Note: the PDK is modified. The flow below ran on ASAP7 with modified .lib files, in which the cells' delays, pin capacitances and power were randomly rescaled. The results are therefore not those of the original ASAP7. The other PDK files (.lef, .gds, wire RC) are unchanged.

### src/rtl/sseg_capture_if.sv
// rtl/sseg_capture_if.sv - seven-segment observer signal bundle (display pins in, decoded frame out)
interface sseg_capture_if;
    logic [3:0]  sseg;
    logic [7:0]  led;
    logic [15:0] num;
    logic        num_valid;
    logic [3:0]  digit_mask;
    logic        seg_err;

    modport master (
        output sseg,
        output led,
        input  num,
        input  num_valid,
        input  digit_mask,
        input  seg_err
    );

    modport slave (
        input  sseg,
        input  led,
        output num,
        output num_valid,
        output digit_mask,
        output seg_err
    );
endinterface

### src/rtl/sseg_capture.sv
// rtl/sseg_capture.sv - multiplexed seven-segment display capture and hex reassembly
// Optional macro SSEG_CAPTURE_CHANGE_ONLY_EN: num_valid pulses only when num changes value.
module sseg_capture #(
    parameter int STABLE_CYCLES = 16
) (
    input  logic         clk,
    input  logic         rst,
    sseg_capture_if.slave bus
);
    localparam int CW = $clog2(STABLE_CYCLES);
    localparam logic [CW-1:0] CNT_MAX = CW'(STABLE_CYCLES - 1);

    logic [11:0]   s_q;
    logic [11:0]   s_prev;
    logic [CW-1:0] stab_cnt;
    logic          fired;
    logic [15:0]   shadow;
    logic [3:0]    mask;
    logic [15:0]   num_q;
    logic          valid_q;
    logic          err_q;
    logic          first_q;

    logic          cap;
    logic [3:0]    sel;
    logic [3:0]    slot;
    logic          sel_ok;
    logic          hit;
    logic [3:0]    nib;
    logic          full;
    logic [3:0]    mask_base;
    logic          pulse_ok;

    // The captured pattern is taken from s_prev: when a pattern is held exactly
    // STABLE_CYCLES cycles, s_q has already moved on in the capture cycle.
    always_comb begin
        cap    = (stab_cnt == CNT_MAX) && !fired;
        sel    = ~s_prev[11:8];
        slot   = {sel[0], sel[1], sel[2], sel[3]};
        sel_ok = $onehot(sel);
        hit    = 1'b1;
        nib    = 4'h0;
        case (s_prev[6:0])
            7'h40: nib = 4'h0;
            7'h79: nib = 4'h1;
            7'h24: nib = 4'h2;
            7'h30: nib = 4'h3;
            7'h19: nib = 4'h4;
            7'h12: nib = 4'h5;
            7'h02: nib = 4'h6;
            7'h78: nib = 4'h7;
            7'h00: nib = 4'h8;
            7'h10: nib = 4'h9;
            7'h08: nib = 4'hA;
            7'h03: nib = 4'hB;
            7'h46: nib = 4'hC;
            7'h21: nib = 4'hD;
            7'h06: nib = 4'hE;
            7'h0E: nib = 4'hF;
            default: hit = 1'b0;
        endcase
        full      = (mask == 4'hF);
        mask_base = full ? 4'h0 : mask;
`ifdef SSEG_CAPTURE_CHANGE_ONLY_EN
        pulse_ok  = first_q || (shadow != num_q);
`else
        pulse_ok  = 1'b1;
`endif
    end

    always_ff @(posedge clk) begin
        if (rst) begin
            s_q      <= '1;
            s_prev   <= '1;
            stab_cnt <= '0;
            fired    <= 1'b0;
            shadow   <= '0;
            mask     <= '0;
            num_q    <= '0;
            valid_q  <= 1'b0;
            err_q    <= 1'b0;
            first_q  <= 1'b1;
        end else begin
            s_q     <= {bus.sseg, bus.led};
            s_prev  <= s_q;
            valid_q <= 1'b0;
            err_q   <= 1'b0;

            if (s_q != s_prev) begin
                stab_cnt <= '0;
                fired    <= 1'b0;
            end else begin
                if (stab_cnt != CNT_MAX)
                    stab_cnt <= stab_cnt + 1'b1;
                if (cap)
                    fired <= 1'b1;
            end

            if (full) begin
                num_q   <= shadow;
                valid_q <= pulse_ok;
                first_q <= 1'b0;
            end

            if (cap && sel_ok && hit) begin
                mask <= mask_base | slot;
                for (int i = 0; i < 4; i++)
                    if (slot[i])
                        shadow[i*4 +: 4] <= nib;
            end else begin
                mask <= mask_base;
            end

            if (cap && sel_ok && !hit)
                err_q <= 1'b1;
        end
    end

    assign bus.num        = num_q;
    assign bus.num_valid  = valid_q;
    assign bus.digit_mask = mask;
    assign bus.seg_err    = err_q;
endmodule

### src/flat_wrapper.sv
// flat-port wrapper written by rule: the top's interface ports become plain ports
module sseg_capture_flat 
#(
    parameter int STABLE_CYCLES = 16
)
  (clk, rst, bus_sseg, bus_led, bus_num, bus_num_valid, bus_digit_mask, bus_seg_err);
  sseg_capture_if bus_i ();
  input  logic clk;
  input  logic rst;
  input wire logic [$bits(bus_i.sseg)-1:0] bus_sseg;
  input wire logic [$bits(bus_i.led)-1:0] bus_led;
  output wire logic [$bits(bus_i.num)-1:0] bus_num;
  output wire logic [$bits(bus_i.num_valid)-1:0] bus_num_valid;
  output wire logic [$bits(bus_i.digit_mask)-1:0] bus_digit_mask;
  output wire logic [$bits(bus_i.seg_err)-1:0] bus_seg_err;
  assign bus_i.sseg = bus_sseg;
  assign bus_i.led = bus_led;
  assign bus_num = bus_i.num;
  assign bus_num_valid = bus_i.num_valid;
  assign bus_digit_mask = bus_i.digit_mask;
  assign bus_seg_err = bus_i.seg_err;
  sseg_capture #(.STABLE_CYCLES(STABLE_CYCLES)) u_core (.clk(clk), .rst(rst), .bus(bus_i));
endmodule
### config.mk
export PLATFORM = asap7
export DESIGN_NAME = sseg_capture_flat
export DESIGN_NICKNAME = d
export VERILOG_FILES = /design/src/rtl/sseg_capture_if.sv /design/src/rtl/sseg_capture.sv /design/src/flat_wrapper.sv
export SDC_FILE = /design/constraint.sdc
export NUM_CORES = 1
export LEC_CHECK = 0
export BUFFER_PORTS_ARGS = -buffer_cell BUFx2_ASAP7_75t_R
export CORE_MARGIN = 1
export CORE_UTILIZATION = 59
export CORNER = WC
export CTS_CLUSTER_SIZE = 8
export DETAILED_ROUTE_END_ITERATION = 12
export PLACE_DENSITY = 0.82
export SKIP_CTS_REPAIR_TIMING = 1
export SLEW_MARGIN = 40
export SYNTH_ARGS = -nofsm -noshare
export SYNTH_HDL_FRONTEND = slang
export SYNTH_SLANG_ARGS = --single-unit
export WC_NLDM_LIB_FILES = /design/modified/asap7sc7p5t_AO_RVT_SS_nldm_211120.lib /design/modified/asap7sc7p5t_INVBUF_RVT_SS_nldm_220122.lib /design/modified/asap7sc7p5t_OA_RVT_SS_nldm_211120.lib /design/modified/asap7sc7p5t_SIMPLE_RVT_SS_nldm_211120.lib /design/modified/asap7sc7p5t_SEQ_RVT_SS_nldm_220123.lib
### constraint.sdc
# times in ps, capacitances in fF
create_clock -name clk -period 1071 [get_ports clk]
set_clock_uncertainty 10 [all_clocks]
set_input_delay 107.1 -clock clk [delete_from_list [all_inputs] [get_ports clk]]
set_output_delay 107.1 -clock clk [all_outputs]
set_load 10 [all_outputs]
### asap7_excerpts/config.mk
# Some lines of asap7/config.mk
# A value set with ?= is a default, which the design's own settings replace.
export DONT_USE_CELLS          = *x1p*_ASAP7* *xp*_ASAP7*
export DONT_USE_CELLS          += SDF* ICG*
export IO_PLACER_H             ?= M4
export IO_PLACER_V             ?= M5
export MIN_ROUTING_LAYER       ?= M2
export MIN_CLK_ROUTING_LAYER   ?= M4
export MAX_ROUTING_LAYER       ?= M7
### asap7_excerpts/tech.lef
# Some lines of asap7/lef/asap7_tech_1x_201209.lef
LAYER M1
  TYPE ROUTING ;
  DIRECTION VERTICAL ;
  PITCH 0.036 ;
  WIDTH 0.018 ;
END M1
LAYER M2
  TYPE ROUTING ;
  DIRECTION HORIZONTAL ;
  WIDTH 0.018 ;
  PITCH 0.045 0.036 ;
END M2
LAYER M3
  TYPE ROUTING ;
  DIRECTION VERTICAL ;
  PITCH 0.036 ;
  WIDTH 0.018 ;
END M3
LAYER M4
  TYPE ROUTING ;
  DIRECTION HORIZONTAL ;
  PITCH 0.048 ;
  WIDTH 0.024 ;
END M4
LAYER M5
  TYPE ROUTING ;
  DIRECTION VERTICAL ;
  PITCH 0.048 ;
  WIDTH 0.024 ;
END M5
LAYER M6
  TYPE ROUTING ;
  DIRECTION HORIZONTAL ;
  PITCH 0.064 ;
  WIDTH 0.032 ;
END M6
LAYER M7
  TYPE ROUTING ;
  DIRECTION VERTICAL ;
  PITCH 0.064 ;
  WIDTH 0.032 ;
  TYPE ROUTING ;
  DIRECTION VERTICAL ;
END M7
# Some lines of asap7/lef/asap7sc7p5t_28_R_1x_220121a.lef
SITE asap7sc7p5t
  CLASS CORE ;
  SIZE 0.054 BY 0.270 ;
END asap7sc7p5t
### asap7_excerpts/setRC.tcl
# Some lines of asap7/setRC.tcl
# Resistance in kohm and capacitance in fF, per um of wire. Final timing uses extracted values instead.
set_layer_rc -layer M2 -resistance 4.62311E-02 -capacitance 1.84542E-01
set_layer_rc -layer M3 -resistance 3.63251E-02 -capacitance 1.53955E-01
set_layer_rc -layer M4 -resistance 2.03083E-02 -capacitance 1.89434E-01
set_layer_rc -layer M5 -resistance 1.93005E-02 -capacitance 1.71593E-01
set_layer_rc -layer M6 -resistance 1.18619E-02 -capacitance 1.76146E-01
set_layer_rc -layer M7 -resistance 1.25311E-02 -capacitance 1.47030E-01
set_wire_rc -signal -resistance 3.23151E-02 -capacitance 1.73323E-01
set_wire_rc -clock -resistance 5.13971E-02 -capacitance 1.44549E-01
### asap7_excerpts/modified/cells.lib
/* Modified .lib (not the original ASAP7 values) */
/* Excerpt of the modified library that the flow read. Cells: for some kinds of gate, the type with
   the most total area after synthesis of the first run. Some cells of the worst setup path after
   synthesis of the first run are included. Delay tables are given for some arcs of that path, cut
   to the rows and columns near its slews and loads. Of an arc's conditions, only those that set its
   delay on the path are kept. Further tables are examples, with their first few index points only.
   Units and nominal conditions, the same in each file, are given once. Everything else is left out.
   */
/* /design/modified/asap7sc7p5t_AO_RVT_SS_nldm_211120.lib (modified) */
library (asap7sc7p5t_AO_RVT_SS_nldm_211120) {
  delay_model : table_lookup;
  capacitive_load_unit (1,ff);
  leakage_power_unit : "1pW";
  time_unit : "1ps";
  voltage_unit : "1V";
  input_threshold_pct_fall : 50;
  input_threshold_pct_rise : 50;
  nom_voltage : 0.63;
  output_threshold_pct_fall : 50;
  output_threshold_pct_rise : 50;
  slew_lower_threshold_pct_fall : 10;
  slew_lower_threshold_pct_rise : 10;
  slew_upper_threshold_pct_fall : 90;
  slew_upper_threshold_pct_rise : 90;
  lu_table_template (delay_template_7x7_x1) {
    variable_1 : input_net_transition;
    variable_2 : total_output_net_capacitance;
  }
  cell (AO21x1_ASAP7_75t_R) {
    area : 0.08748;
    leakage_power () {
      value : 1116.9;
    }
    pin (Y) {
      direction : output;
      function : "(A1 * A2) + (B)";
      timing () {
        related_pin : "A1";
        timing_sense : positive_unate;
        timing_type : combinational;
        cell_rise (delay_template_7x7_x1) {
          index_1 ("5, 10, 20");
          index_2 ("0.72, 1.44");
          values ( \
            "49.5514, 60.0956", \
            "52.0871, 62.6376", \
            "56.9915, 67.4731" \
          );
        }
      }
    }
    pin (A1) {
      direction : input;
      capacitance : 0.509361;
    }
    pin (A2) {
      direction : input;
      capacitance : 0.522969;
    }
    pin (B) {
      direction : input;
      capacitance : 0.52385;
    }
  }
}
/* /design/modified/asap7sc7p5t_INVBUF_RVT_SS_nldm_220122.lib (modified) */
library (asap7sc7p5t_INVBUF_RVT_SS_nldm_211120) {
  lu_table_template (delay_template_7x7_x1) {
    variable_1 : input_net_transition;
    variable_2 : total_output_net_capacitance;
  }
  cell (BUFx2_ASAP7_75t_R) {
    area : 0.0729;
    leakage_power () {
      value : 1112.68;
    }
    pin (Y) {
      direction : output;
      function : "A";
      timing () {
        related_pin : "A";
        timing_sense : positive_unate;
        timing_type : combinational;
        cell_rise (delay_template_7x7_x1) {
          index_1 ("40, 80");
          index_2 ("5.76, 11.52");
          values ( \
            "80.6121, 109.638", \
            "96.9412, 126.172" \
          );
        }
        cell_fall (delay_template_7x7_x1) {
          index_1 ("10, 20, 40");
          index_2 ("1.44, 2.88");
          values ( \
            "45.7738, 53.0001", \
            "51.4151, 58.6669", \
            "62.3832, 69.647" \
          );
        }
      }
    }
    pin (A) {
      direction : input;
      capacitance : 0.349485;
    }
  }
  cell (INVx1_ASAP7_75t_R) {
    area : 0.04374;
    leakage_power () {
      value : 523.297;
    }
    pin (Y) {
      direction : output;
      function : "!A";
      timing () {
        related_pin : "A";
        timing_sense : negative_unate;
        timing_type : combinational;
        cell_rise (delay_template_7x7_x1) {
          index_1 ("20, 40, 80, 160");
          index_2 ("5.76, 11.52, 23.04");
          values ( \
            "95.4068, 168.971, 316.232", \
            "110.694, 184.035, 330.758", \
            "141.077, 214.646, 360.906", \
            "192.442, 275.69, 422.468" \
          );
        }
      }
    }
    pin (A) {
      direction : input;
      capacitance : 0.457225;
    }
  }
}
/* /design/modified/asap7sc7p5t_OA_RVT_SS_nldm_211120.lib (modified) */
library (asap7sc7p5t_OA_RVT_SS_nldm_211120) {
  lu_table_template (delay_template_7x7_x1) {
    variable_1 : input_net_transition;
    variable_2 : total_output_net_capacitance;
  }
  power_lut_template (power_template_7x7_x1) {
    variable_1 : input_transition_time;
    variable_2 : total_output_net_capacitance;
  }
  cell (OA211x2_ASAP7_75t_R) {
    area : 0.11664;
    pin (Y) {
      direction : output;
      function : "(A1 * B * C) + (A2 * B * C)";
      timing () {
        related_pin : "B";
        timing_sense : positive_unate;
        timing_type : combinational;
        when : "(A1 * A2 * C)";
        cell_fall (delay_template_7x7_x1) {
          index_1 ("20, 40, 80");
          index_2 ("1.44, 2.88");
          values ( \
            "75.9944, 84.2083", \
            "85.2666, 93.475", \
            "105.332, 113.324" \
          );
        }
      }
    }
    pin (A1) {
      direction : input;
      capacitance : 0.393691;
    }
    pin (A2) {
      direction : input;
      capacitance : 0.418821;
    }
    pin (B) {
      direction : input;
      capacitance : 0.3175;
    }
    pin (C) {
      direction : input;
      capacitance : 0.326386;
    }
  }
  cell (OA21x2_ASAP7_75t_R) {
    area : 0.10206;
    leakage_power () {
      value : 2046.46;
    }
    pin (Y) {
      direction : output;
      function : "(A1 * B) + (A2 * B)";
      internal_power () {
        related_pin : "B";
        when : "(!A1 * A2)";
        rise_power (power_template_7x7_x1) {
          index_1 ("5, 10, 20");
          index_2 ("1.44, 2.88, 5.76");
          values ( \
            "0.139031, 0.145138, 0.150828", \
            "0.137085, 0.142978, 0.148766", \
            "0.1338, 0.139136, 0.144916" \
          );
        }
      }
    }
    pin (A1) {
      direction : input;
      capacitance : 0.446314;
    }
    pin (A2) {
      direction : input;
      capacitance : 0.472344;
    }
    pin (B) {
      direction : input;
      capacitance : 0.462499;
    }
  }
}
/* /design/modified/asap7sc7p5t_SIMPLE_RVT_SS_nldm_211120.lib (modified) */
library (asap7sc7p5t_SIMPLE_RVT_SS_nldm_211120) {
  lu_table_template (delay_template_7x7_x1) {
    variable_1 : input_net_transition;
    variable_2 : total_output_net_capacitance;
  }
  power_lut_template (power_template_7x7_x1) {
    variable_1 : input_transition_time;
    variable_2 : total_output_net_capacitance;
  }
  cell (AND3x1_ASAP7_75t_R) {
    area : 0.08748;
    leakage_power () {
      value : 1085.62;
    }
    pin (Y) {
      direction : output;
      function : "(A * B * C)";
    }
    pin (A) {
      direction : input;
      capacitance : 0.510261;
    }
    pin (B) {
      direction : input;
      capacitance : 0.475354;
    }
    pin (C) {
      direction : input;
      capacitance : 0.474619;
    }
  }
  cell (AND4x1_ASAP7_75t_R) {
    area : 0.10206;
    pin (Y) {
      direction : output;
      function : "(A * B * C * D)";
      timing () {
        related_pin : "A";
        timing_sense : positive_unate;
        timing_type : combinational;
        cell_rise (delay_template_7x7_x1) {
          index_1 ("80, 160, 320");
          index_2 ("0.72, 1.44");
          values ( \
            "114.467, 127.545", \
            "142.414, 155.726", \
            "183.982, 198.015" \
          );
        }
      }
    }
    pin (A) {
      direction : input;
      capacitance : 0.514347;
    }
    pin (B) {
      direction : input;
      capacitance : 0.475175;
    }
    pin (C) {
      direction : input;
      capacitance : 0.471797;
    }
    pin (D) {
      direction : input;
      capacitance : 0.489627;
    }
  }
  cell (NAND2x1_ASAP7_75t_R) {
    area : 0.08748;
    leakage_power () {
      value : 856.716;
    }
    pin (Y) {
      direction : output;
      function : "(!A) + (!B)";
      timing () {
        related_pin : "B";
        timing_sense : negative_unate;
        timing_type : combinational;
        cell_fall (delay_template_7x7_x1) {
          index_1 ("80, 160");
          index_2 ("0.72, 1.44");
          values ( \
            "25.4902, 33.2999", \
            "32.0614, 42.9759" \
          );
        }
      }
      internal_power () {
        related_pin : "B";
        rise_power (power_template_7x7_x1) {
          index_1 ("5, 10, 20");
          index_2 ("0.72, 1.44");
          values ( \
            "0.162576, 0.167661", \
            "0.155899, 0.162266", \
            "0.150714, 0.154148" \
          );
        }
      }
    }
    pin (A) {
      direction : input;
      capacitance : 0.795413;
    }
    pin (B) {
      direction : input;
      capacitance : 0.795022;
    }
  }
  cell (NOR2x2_ASAP7_75t_R) {
    area : 0.1458;
    leakage_power () {
      value : 1298.43;
    }
    pin (Y) {
      direction : output;
      function : "(!A * !B)";
      timing () {
        related_pin : "A";
        timing_sense : negative_unate;
        timing_type : combinational;
        cell_rise (delay_template_7x7_x1) {
          index_1 ("5, 10");
          index_2 ("1.44, 2.88");
          values ( \
            "20.995, 28.0978", \
            "23.4357, 30.5879" \
          );
        }
      }
    }
    pin (A) {
      direction : input;
      capacitance : 1.3395;
    }
    pin (B) {
      direction : input;
      capacitance : 1.42614;
    }
  }
  cell (OR2x2_ASAP7_75t_R) {
    area : 0.08748;
    leakage_power () {
      value : 1706.12;
    }
    pin (Y) {
      direction : output;
      function : "(A) + (B)";
      timing () {
        related_pin : "A";
        timing_sense : positive_unate;
        timing_type : combinational;
        cell_rise (delay_template_7x7_x1) {
          index_1 ("5, 10");
          index_2 ("1.44, 2.88");
          values ( \
            "35.7813, 43.0596", \
            "38.3643, 45.6357" \
          );
        }
      }
    }
    pin (A) {
      direction : input;
      capacitance : 0.477764;
    }
    pin (B) {
      direction : input;
      capacitance : 0.491689;
    }
  }
  cell (XOR2x2_ASAP7_75t_R) {
    area : 0.16038;
    leakage_power () {
      value : 2172.41;
    }
    pin (Y) {
      direction : output;
      function : "(A * !B) + (!A * B)";
      timing () {
        related_pin : "A";
        timing_sense : positive_unate;
        timing_type : combinational;
        when : "!B";
        cell_rise (delay_template_7x7_x1) {
          index_1 ("5, 10, 20");
          index_2 ("1.44, 2.88, 5.76");
          values ( \
            "48.9189, 57.9607, 73.5399", \
            "51.0759, 60.0985, 75.6666", \
            "54.7917, 63.814, 79.357" \
          );
        }
      }
    }
    pin (A) {
      direction : input;
      capacitance : 0.643914;
    }
    pin (B) {
      direction : input;
      capacitance : 0.684879;
    }
  }
}
/* /design/modified/asap7sc7p5t_SEQ_RVT_SS_nldm_220123.lib (modified) */
library (asap7sc7p5t_SEQ_RVT_SS_nldm_220123) {
  lu_table_template (delay_template_7x7) {
    variable_1 : input_net_transition;
    variable_2 : total_output_net_capacitance;
  }
  power_lut_template (passive_power_template_7x1) {
    variable_1 : input_transition_time;
  }
  cell (DFFHQNx1_ASAP7_75t_R) {
    area : 0.2916;
    leakage_power () {
      value : 1637.08;
    }
    pin (QN) {
      direction : output;
      function : "IQN";
      timing () {
        related_pin : "CLK";
        timing_sense : non_unate;
        timing_type : rising_edge;
        cell_fall (delay_template_7x7) {
          index_1 ("5, 10");
          index_2 ("1.44, 2.88, 5.76");
          values ( \
            "135.19, 158.076, 191.396", \
            "138.355, 161.264, 194.593" \
          );
        }
      }
    }
    pin (CLK) {
      direction : input;
      capacitance : 0.401974;
      internal_power () {
        when : "(!D * !QN)";
        fall_power (passive_power_template_7x1) {
          index_1 ("5, 10, 20");
          values ( \
            "0.699518, 0.696258, 0.689908" \
          );
        }
      }
    }
    pin (D) {
      direction : input;
      capacitance : 0.472253;
    }
    ff (IQN,IQNN) {
      clocked_on : "CLK";
      next_state : "!D";
    }
  }
}
The following results are with the modified .lib, not the original.
The excerpt's cells in the synthesized netlist of the first run
cells by type
  cell                           number  area of all instances (µm²)
  DFFHQNx1                       67      19.537
  NAND2x1                        33      2.887
  OA21x2                         26      2.654
  OA211x2                        19      2.216
  BUFx2                          25      1.822
  XOR2x2                         11      1.764
  INVx1                          34      1.487
  OR2x2                          13      1.137
  AND3x1                         12      1.050
  AND4x1                         6       0.612
  AO21x1                         7       0.612
  NOR2x2                         4       0.583
  types not in the excerpt (25)  70      8.325
  all cells                      327     44.688

Worst setup path after synthesis of the first run, arc by arc
No wires, ideal clock.

start of the path
  kind = reg2reg
  clock arrival at the launching flip-flop = 0.0 ps

arcs
  cell      arc      transitions  input transition (ps)  fanout  load (fF)  cell delay (ps)  output arrival (ps)
  DFFHQNx1  CLK->QN  rise->fall   0.0                    3       1.46       132.3            132.3
  INVx1     A->Y     fall->rise   70.5                   2       10.51      194.5            326.9
  AND4x1    A->Y     rise->rise   313.1                  1       0.35       175.0            501.9
  BUFx2     A->Y     rise->rise   50.6                   9       6.24       87.4             589.2
  BUFx2     A->Y     rise->rise   78.2                   10      7.95       107.3            696.5
  NAND2x1   B->Y     rise->fall   97.6                   1       0.31       22.1             718.7
  OA211x2   B->Y     fall->fall   27.6                   1       0.35       73.3             792.0
  BUFx2     A->Y     fall->fall   29.6                   1       0.47       51.8             843.8

at the end point
  arrival time = 843.8 ps
  data required time = 1,043.5 ps
  setup slack = 199.7 ps

The following results are with the modified .lib, not the original.
==> results.py, run 1 <==
metrics = {
    "outcome": {
        "status": "finished clean",
    },
    "logic_synthesis": {
        "postSynthAreaPerCell_sq_um": 0.137,
        "mappedNetlistNets": 341,
        "synth.top_cells.by_area": "DFFHQNx1 (44%), NAND2x1 (6.5%), OA21x2 (5.9%), OA211x2 (5.0%), OAI21x1 (4.7%)",
        "synthDominantCellAreaShare_pct": 43.7,
        "synth-warning-count": 1,
        "syn-cell-area_sq_um": 44.7,
        "post-synth-top-count-cell": "DFFHQNx1",
        "synth.ff_latch_count": 67,
        "async_reset_ff_share_pct": 0,
        "synth_sequential_area_ratio_pct": 43.7,
        "yosys_most_used_dff": "DFFHQNx1",
        "synth.cells.most_frequent": "DFFHQNx1 (67), INVx1 (34), NAND2x1 (33)",
        "yosysTopAreaCell": "DFFHQNx1",
        "synth_cells": 327,
        "synth_cell_types": 37,
    },
    "placement": {
        "placement.cell_area_sq_um": 45.8,
        "place.port_buffers": 35,
        "gp_congestion": 0.533,
        "hpwl_um": 461,
        "post-place-cells": 388,
    },
    "timing": {
        "grt_setup_unrepaired": "no",
        "final_layout_setup_total_negative_slack_ps": 0,
        "layout_min_cycle_time_ps": 979,
        "worst_slew_pin_slew_ps": 189,
        "holdWs_ps": 20.1,
        "final-max-slew-violation-count": 0,
        "slew_headroom_pct": 40.9,
        "hold_viol_final": 0,
        "min_period_over_period_pct": 91.4,
        "setup_viol": 0,
        "achievable-frequency_mhz": 1020,
    },
    "grt": {
        "grt_max_degree": 37,
        "vias_in_the_first_global_route": 2462,
        "grt.total_usage_pct": 7.35,
        "grt_pass1_wl_um": 1060,
        "grt_remaining_overflow": 0,
    },
    "critical_path": {
        "r2r.worst_path.cells": 9,
        "worstPathArrival_ps": 1076,
        "path_delay_family": "simple AND/OR/NAND/NOR gates",
        "cp.buffers_inverters": 2,
        "worst-endpoint-required_ps": 1168,
        "crit_slowest_cell": "DFFHQNx1",
        "crit_path_cell_chain": "BUFx3, BUFx2, AND3x2, AND4x1, AOI221x1, AND4x2, AO21x2, OA21x2, NOR2x2",
        "critical-path-max-stage-delay_ps": 178,
        "crit_cells": 9,
        "crit_path_max_fanout": 9,
        "criticalPathCategory": "register to register",
        "cp-start-kind": "register",
        "endpoint_kind": "register",
    },
    "job": {
        "max_cap_violations": 0,
    },
    "die": {
        "coreArea_sq_um": 72.3,
        "std_cell_rows": 31,
        "starting_density_of_the_core_pct": 61.8,
        "boundaryPins": 36,
        "die_area_sq_um": 115,
        "floorplan.die.width_um": 10.7,
        "die_y_um": 10.7,
    },
    "power_and_ir_drop": {
        "swShare_pct": 13.5,
        "internal_power_uw": 139,
        "power_density_nw_per_um2": 3270,
        "power.leakage_uw": 0.449,
        "sequentialPowerShare_pct": 57.1,
        "p_clk_share_pct": 37.9,
        "combPwrFrac_pct": 5.0,
        "vdd_ir_drop_max_mv": 0.918,
        "p_switching_uw": 21.7,
    },
    "finish": {
        "layout.cells.non_filler": 421,
        "nFillCells": 369,
        "design.final.nets": 368,
        "sequential_cell_area_sq_um": 19.6,
        "multi_input_area_sq_um": 19.7,
        "syn_to_final_growth_pct": 10.4,
        "finish.utilization_pct": 68.2,
        "final_design_area_no_fill_sq_um": 49.3,
        "post_route_cells_drive_above_1_share_pct": 46.0,
        "antennaDiodeCount": 0,
    },
    "cts": {
        "cts_buffers": 9,
        "cts_root_buffer": "BUFx2",
        "clock_sinks": 67,
        "worstSkewPairLatency_ps": 146,
        "path_clk_slew_ps": 72,
        "clockBufferDepth": 2,
        "tritoncts": "done",
        "htree_num_levels": 3,
    },
    "worst_hold_path": {
        "timing.hold.worst_path_depth": 3,
        "worstHoldPathType": "input port to register",
    },
    "route": {
        "post_drt_wl_per_cell_um": 1.51,
        "routed_wl_um": 637,
        "routed-wl-m4_um": 52,
        "drt_iter0_markers": 94,
        "dr.max_layer_used": "M5",
        "drt_pass_1_iters": 2,
        "detail_route.drc_violations": 0,
        "wl_m2_um": 231,
        "wl_m3_um": 332,
        "dr_total_vias": 2672,
        "post_drt_via_cell_ratio": 6.35,
        "antenna_violating_nets_post_route": 0,
    },
}
## cell families (layout without fill, tap and decap cells)
| family | after synthesis | count (layout) | synth area share [%] |
|---|---|---|---|
| AOI/OAI and AO/OA | 79 | 79 | 20.1 |
| and+or+nand+nor | 94 | 94 | 19.9 |
| buffers and inverters | 76 | 108 | 12.3 |
| DFF | 67 | 67 | 43.7 |
| xor gates and xnor gates | 11 | 11 | 3.95 |
## worst paths after layout
check | slack (ps) | to | startpoint
setup reg to reg | 92 | u_core.bus.digit_mask[0]$_SDFF_PP0_ | u_core.s_prev[6]$_SDFF_PP1_
setup / recovery | 92 | u_core.bus.digit_mask[0]$_SDFF_PP0_ | u_core.s_prev[6]$_SDFF_PP1_
hold reg to reg | 98 | u_core.s_prev[5]$_SDFF_PP1_ | u_core.s_q[5]$_SDFF_PP1_
hold / removal | 20 | u_core.s_q[9]$_SDFF_PP1_ | bus_sseg[1]
## power by group through the flow
stage	registers, uW	logic [uW]	clock network, uW
2_1_floorplan	95.2	7.01	0
3_3_place_gp	95.7	6.96	0
3_5_place_dp	95.7	7.04	0
4_1_cts	92.1	7.06	61.5
5_1_grt	92.3	8.29	63.6
6_report	92.1	8.02	61.2
## placed cells by master (no fill, tap or decap), types with 6 or more instances in the layout
master	count
OAI21x1	18
NOR2x1	6
OA211x2	19
AND3x1	12
INVx1	33
OR4x1	6
XOR2x2	11
AND4x1	6
BUFx2	59
OR2x2	13
OA21x2	26
DFFHQNx1	65
NAND2x1	33
## flip-flops by register name, summed over array words and instances (netlist names)
name,flops
u_core.bus.seg_err,1
u_core.s_q,12
u_core.bus.digit_mask,4
u_core.bus.num,16
u_core.fired,1
u_core.stab_cnt,4
u_core.s_prev,12
u_core.bus.num_valid,1
u_core.shadow,16
## routing by layer
metal  track usage [%]  vias to the layer above
M7                   0                        -
M6                   0                        0
M5                3.26                        0
M4                2.99                       28
M3                15.5                      108
M2                14.1                     1410
M1                   -                     1126
## worst min-delay path: stages
cell,delay [ps]
BUFx2,35
BUFx2,43
OR2x2,46
## final cells by class
type | count | share of cell area [%]
clock inverters | 2 | 0.355
well taps | 62 | 3.66
clock buffers | 14 | 4.17
multi-input cells | 184 | 39.9
flip-flops and latches | 67 | 39.7
repair buffers | 55 | 8.63
inverters | 37 | 3.61
## per-stage QoR
step	total power [uW]	setup slack (ps)
floorplan	102	200
global placement	103	115
detailed placement	103	133
CTS	161	110
global route	164	64.9
finish	161	92.2
(Power assumes the default switching activity.)
==> run 2: changes to the inputs <==
--- a/config.mk
+++ b/config.mk
@@ -5,15 +5,16 @@
 export SDC_FILE = /design/constraint.sdc
 export NUM_CORES = 1
 export LEC_CHECK = 0
+export ABC_CLOCK_PERIOD_IN_PS = 1071
 export BUFFER_PORTS_ARGS = -buffer_cell BUFx2_ASAP7_75t_R
 export CORE_MARGIN = 1
-export CORE_UTILIZATION = 59
+export CORE_UTILIZATION = 58
 export CORNER = WC
 export CTS_CLUSTER_SIZE = 8
 export DETAILED_ROUTE_END_ITERATION = 12
-export PLACE_DENSITY = 0.82
+export PLACE_DENSITY = 0.81
 export SKIP_CTS_REPAIR_TIMING = 1
-export SLEW_MARGIN = 40
+export SLEW_MARGIN = 20
 export SYNTH_ARGS = -nofsm -noshare
 export SYNTH_HDL_FRONTEND = slang
 export SYNTH_SLANG_ARGS = --single-unit
The following results are with the modified .lib, not the original.
==> run 2 against run 1 <==
Final cell count increased by 4.0%. Largest power group unchanged. Worst hold slack got worse by 3.2 ps. Global-route usage decreased by 0.25 points. Register-to-register slack got worse by 25 ps. Wire length increased by 2.0%.
==> results.py, run 2 (synthesis gave the netlist of run 1 again) <==
metrics = {
    "outcome": {
        "status": "finished clean",
    },
    "timing": {
        "achievable-frequency_mhz": 996,
        "final_layout_setup_total_negative_slack_ps": 0,
        "worst_slew_pin_slew_ps": 229,
        "min_period_over_period_pct": 93.7,
        "slew_headroom_pct": 28.4,
        "grt_setup_unrepaired": "no",
        "holdWs_ps": 16.9,
        "layout_min_cycle_time_ps": 1004,
        "setup_viol": 0,
        "final-max-slew-violation-count": 0,
        "hold_viol_final": 0,
    },
    "cts": {
        "clockBufferDepth": 2,
        "path_clk_slew_ps": 77,
        "clock_sinks": 67,
        "cts_buffers": 9,
        "cts_root_buffer": "BUFx2",
        "htree_num_levels": 3,
        "worstSkewPairLatency_ps": 150,
        "tritoncts": "done",
    },
    "placement": {
        "gp_congestion": 0.516,
        "place.port_buffers": 35,
        "placement.cell_area_sq_um": 45.8,
        "post-place-cells": 390,
        "hpwl_um": 469,
    },
    "power_and_ir_drop": {
        "p_total_uw": 134,
        "p_clk_share_pct": 24.5,
        "p_switching_uw": 23.6,
        "vdd_ir_drop_max_mv": 0.713,
        "swShare_pct": 17.6,
        "internal_power_uw": 110,
        "sequentialPowerShare_pct": 68.8,
        "power_density_nw_per_um2": 2710,
        "power.leakage_uw": 0.441,
        "combPwrFrac_pct": 6.7,
    },
    "critical_path": {
        "worst-endpoint-required_ps": 1172,
        "cp-start-kind": "register",
        "crit_path_max_fanout": 9,
        "endpoint_kind": "register",
        "worstPathArrival_ps": 1105,
        "criticalPathCategory": "register to register",
    },
    "grt": {
        "grt_max_degree": 37,
        "vias_in_the_first_global_route": 2413,
        "grt_pass1_wl_um": 1040,
        "grt.total_usage_pct": 7.10,
        "grt_remaining_overflow": 0,
    },
    "route": {
        "post_drt_wl_per_cell_um": 1.48,
        "wl_m2_um": 242,
        "routed_wl_um": 650,
        "wl_m3_um": 334,
        "post_drt_via_cell_ratio": 6.22,
        "drt_iter0_markers": 89,
        "drt_pass_1_iters": 3,
        "routed-wl-m4_um": 55,
        "antenna_violating_nets_post_route": 0,
        "dr.max_layer_used": "M5",
        "detail_route.drc_violations": 0,
        "dr_total_vias": 2726,
    },
    "finish": {
        "syn_to_final_growth_pct": 10.6,
        "antennaDiodeCount": 0,
        "design.final.nets": 383,
        "mostFrequentLayoutCell": "BUFx2",
        "post_route_cells_drive_above_1_share_pct": 46.5,
        "layout_common_cells": "BUFx2 (75), DFFHQNx1 (67), INVx1 (33), NAND2x1 (33), OA21x2 (26)",
        "layout.cells.non_filler": 438,
        "nFillCells": 359,
        "final_design_area_no_fill_sq_um": 49.4,
    },
    "worst_hold_path": {
        "worstHoldPathType": "input port to register",
    },
    "die": {
        "starting_density_of_the_core_pct": 59.1,
        "coreArea_sq_um": 75.6,
        "floorplan.die.width_um": 10.8,
        "die_y_um": 10.8,
        "boundaryPins": 36,
        "std_cell_rows": 32,
        "die_area_sq_um": 116,
    },
    "job": {
        "max_cap_violations": 0,
    },
}
## run 2: layout make-up
class                           count  area [sq um]  area share, %
Multi-Input combinational cell    184          19.6           39.7
Clock buffer                        9         0.656           1.33
Inverter                           37          1.76           3.57
Clock inverter                      7         0.627           1.27
Timing Repair Buffer               70          5.34           10.8
Tap cell                           64          1.87           3.78
Sequential cell                    67          19.5           39.5
## run 2: power by group through the flow
stage	sequential [uW]	clock, uW	combinational (uW)
finish	92.2	32.9	8.98
global route	92.5	35.4	9.31
CTS	92.2	33.3	7.03
detailed placement	95.7	0	7.02
global placement	95.7	0	6.93
floorplan	95.2	0	7.01
## run 2: stage by stage
stage,setup slack (ps),util (%)
finish,67.3,65.4
global route,36.0,65.4
CTS,75.9,62.3
detailed placement,100,60.6
global placement,112,60.6
floorplan,200,-
## run 2: worst max-delay path, stage by stage, from the launching register on
cell and delay [ps]:
DFFHQNx1 242, AND3x2 162, AND4x1 112, AOI221x1 70
AND4x2 118, AO21x1 149, OA21x2 82, NOR2x2 22
## run 2: final timing paths
kind,from,to,slack [ps],depth (start not counted)
setup / recovery,u_core.s_prev[5]$_SDFF_PP1_,u_core.bus.digit_mask[0]$_SDFF_PP0_,67,7
hold / removal,bus_led[7],u_core.s_q[7]$_SDFF_PP1_,17,3
setup reg to reg,u_core.s_prev[5]$_SDFF_PP1_,u_core.bus.digit_mask[0]$_SDFF_PP0_,67,7
hold reg to reg,u_core.s_q[5]$_SDFF_PP1_,u_core.s_prev[5]$_SDFF_PP1_,101,1
## run 2: per-layer routing
| metal | vias up | global-route usage (%) |
|---|---|---|
| M2 | 1429 | 14.6 |
| M4 | 28 | 2.78 |
| M1 | 1156 | - |
| M7 | - | 0 |
| M3 | 113 | 14.5 |
| M6 | 0 | 0 |
| M5 | 0 | 2.81 |
==> run 3: changes to the inputs <==
--- a/config.mk
+++ b/config.mk
@@ -12,6 +12,7 @@
 export CORNER = WC
 export CTS_CLUSTER_SIZE = 8
 export DETAILED_ROUTE_END_ITERATION = 12
+export MAX_ROUTING_LAYER = M5
 export PLACE_DENSITY = 0.81
 export SKIP_CTS_REPAIR_TIMING = 1
 export SLEW_MARGIN = 20
The following results are with the modified .lib, not the original.
==> run 3 against run 2 <==
Final area increased by 0.86%. First-iteration DRC count decreased by 24%. Sequential power about the same. Utilization increased by 0.56 points. Combinational power decreased by 1%. Critical path type unchanged.
==> results.py, run 3 (synthesis gave the netlist of run 1 again) <==
metrics = {
    "outcome": {
        "status": "finished clean",
    },
    "job": {
        "max_cap_violations": 0,
    },
    "critical_path": {
        "cp-start-kind": "register",
        "worstPathArrival_ps": 1098,
        "criticalPathCategory": "register to register",
        "crit_path_max_fanout": 9,
        "endpoint_kind": "register",
        "worst-endpoint-required_ps": 1169,
    },
    "cts": {
        "cts_root_buffer": "BUFx2",
        "tritoncts": "done",
        "path_clk_slew_ps": 75,
        "clock_sinks": 67,
        "worstSkewPairLatency_ps": 144,
        "htree_num_levels": 3,
        "clockBufferDepth": 2,
        "cts_buffers": 9,
    },
    "route": {
        "dr_total_vias": 2735,
        "post_drt_via_cell_ratio": 6.27,
        "antenna_violating_nets_post_route": 0,
        "detail_route.drc_violations": 0,
        "post_drt_wl_per_cell_um": 1.48,
        "drt_iter0_markers": 68,
        "drt_pass_1_iters": 3,
        "routed_wl_um": 644,
    },
    "power_and_ir_drop": {
        "swShare_pct": 14.8,
        "power_density_nw_per_um2": 3010,
        "power.leakage_uw": 0.447,
        "p_total_uw": 150,
        "sequentialPowerShare_pct": 61.3,
        "p_switching_uw": 22.2,
        "p_clk_share_pct": 32.8,
        "vdd_ir_drop_max_mv": 1.00,
        "internal_power_uw": 128,
        "combPwrFrac_pct": 5.9,
    },
    "placement": {
        "placement.cell_area_sq_um": 45.8,
        "place.port_buffers": 35,
        "hpwl_um": 467,
        "gp_congestion": 0.540,
        "post-place-cells": 390,
    },
    "worst_hold_path": {
        "worstHoldPathType": "input port to register",
    },
    "finish": {
        "mostFrequentLayoutCell": "BUFx2",
        "layout.cells.non_filler": 436,
        "design.final.nets": 382,
        "post_route_cells_drive_above_1_share_pct": 46.2,
        "final_design_area_no_fill_sq_um": 49.8,
        "antennaDiodeCount": 0,
        "layout_common_cells": "BUFx2 (74), DFFHQNx1 (67), INVx1 (33), NAND2x1 (33), OA21x2 (26)",
        "syn_to_final_growth_pct": 11.5,
    },
    "timing": {
        "final-max-slew-violation-count": 0,
        "grt_setup_unrepaired": "no",
        "slew_headroom_pct": 27.9,
        "hold_viol_final": 0,
        "layout_min_cycle_time_ps": 1000,
        "setup_viol": 0,
        "min_period_over_period_pct": 93.4,
        "achievable-frequency_mhz": 1000,
        "final_layout_setup_total_negative_slack_ps": 0,
        "worst_slew_pin_slew_ps": 231,
    },
    "grt": {
        "use_m2_pct": 15.3,
        "grt_pass1_wl_um": 1050,
        "vias_in_the_first_global_route": 2417,
        "grt_max_degree": 37,
        "grt.total_usage_pct": 9.35,
        "globalRoute.busiestLayer": "M2",
        "use_m4_pct": 2.42,
        "m3_usage_pct": 14.0,
        "grt_remaining_overflow": 0,
    },
    "die": {
        "die_y_um": 10.8,
        "die_area_sq_um": 116,
        "boundaryPins": 36,
        "floorplan.die.width_um": 10.8,
        "std_cell_rows": 32,
        "starting_density_of_the_core_pct": 59.1,
        "coreArea_sq_um": 75.6,
    },
}
## run 3: changes by cell type in the layout (fill, tap and decap cells not counted), sizes merged
cell / before / now
INV: 44 / 40
BUF: 79 / 81
## run 3: final cells by class
cell class	instances	area (sq um)
inverters	37	1.76
well taps	64	1.87
fillers	379	25.7
clock buffers	12	1.50
flip-flops and latches	67	19.5
repair buffers	69	5.26
multi-input cells	184	19.6
clock inverters	3	0.277
## run 3: final timing paths
| check | end | slack, ps | startpoint | cells past startpoint |
|---|---|---|---|---|
| hold reg to reg | u_core.s_prev[5]$_SDFF_PP1_ | 104 | u_core.s_q[5]$_SDFF_PP1_ | 1 |
| setup reg to reg | u_core.bus.digit_mask[0]$_SDFF_PP0_ | 71 | u_core.s_prev[5]$_SDFF_PP1_ | 7 |
| setup / recovery | u_core.bus.digit_mask[0]$_SDFF_PP0_ | 71 | u_core.s_prev[5]$_SDFF_PP1_ | 7 |
| hold / removal | u_core.s_q[6]$_SDFF_PP1_ | 49 | rst | 3 |
## run 3: layer usage
layer / routed length [um] / up-vias / share of wire, %
M1: - / 1153 / -
M2: 248 / 1428 / 39
M3: 312 / 123 / 48
M4: 52 / 31 / 8.1
M5: 30 / 0 / 4.7
M6: 0 / 0 / 0
M7: 0 / - / 0
## run 3: power by group through the flow
stage	Sequential, uW	Combinational [uW]	Clock [uW]
final	92.1	8.88	49.2
after global routing	92.4	9.18	51.9
after CTS	92.1	7.03	49.4
after detailed placement	95.7	7.02	0
after global placement	95.7	6.93	0
after floorplan	95.2	7.01	0
## run 3: critical path, stage by stage (launching register included)
cell and delay, ps:
DFFHQNx1 239, AND3x2 161, AND4x1 112, AOI221x1 70, AND4x2 118, AO21x1 150
OA21x2 82, NOR2x2 22
## run 3: per-stage QoR
stage	hold WS (ps)	utilization, %	setup WS [ps]
after floorplan	109	-	200
after global placement	111	60.6	112
after detailed placement	115	60.6	99.8
after CTS	-30.9	63.0	79.9
after global routing	27.2	66.0	41.3
final	49.3	66.0	71.1
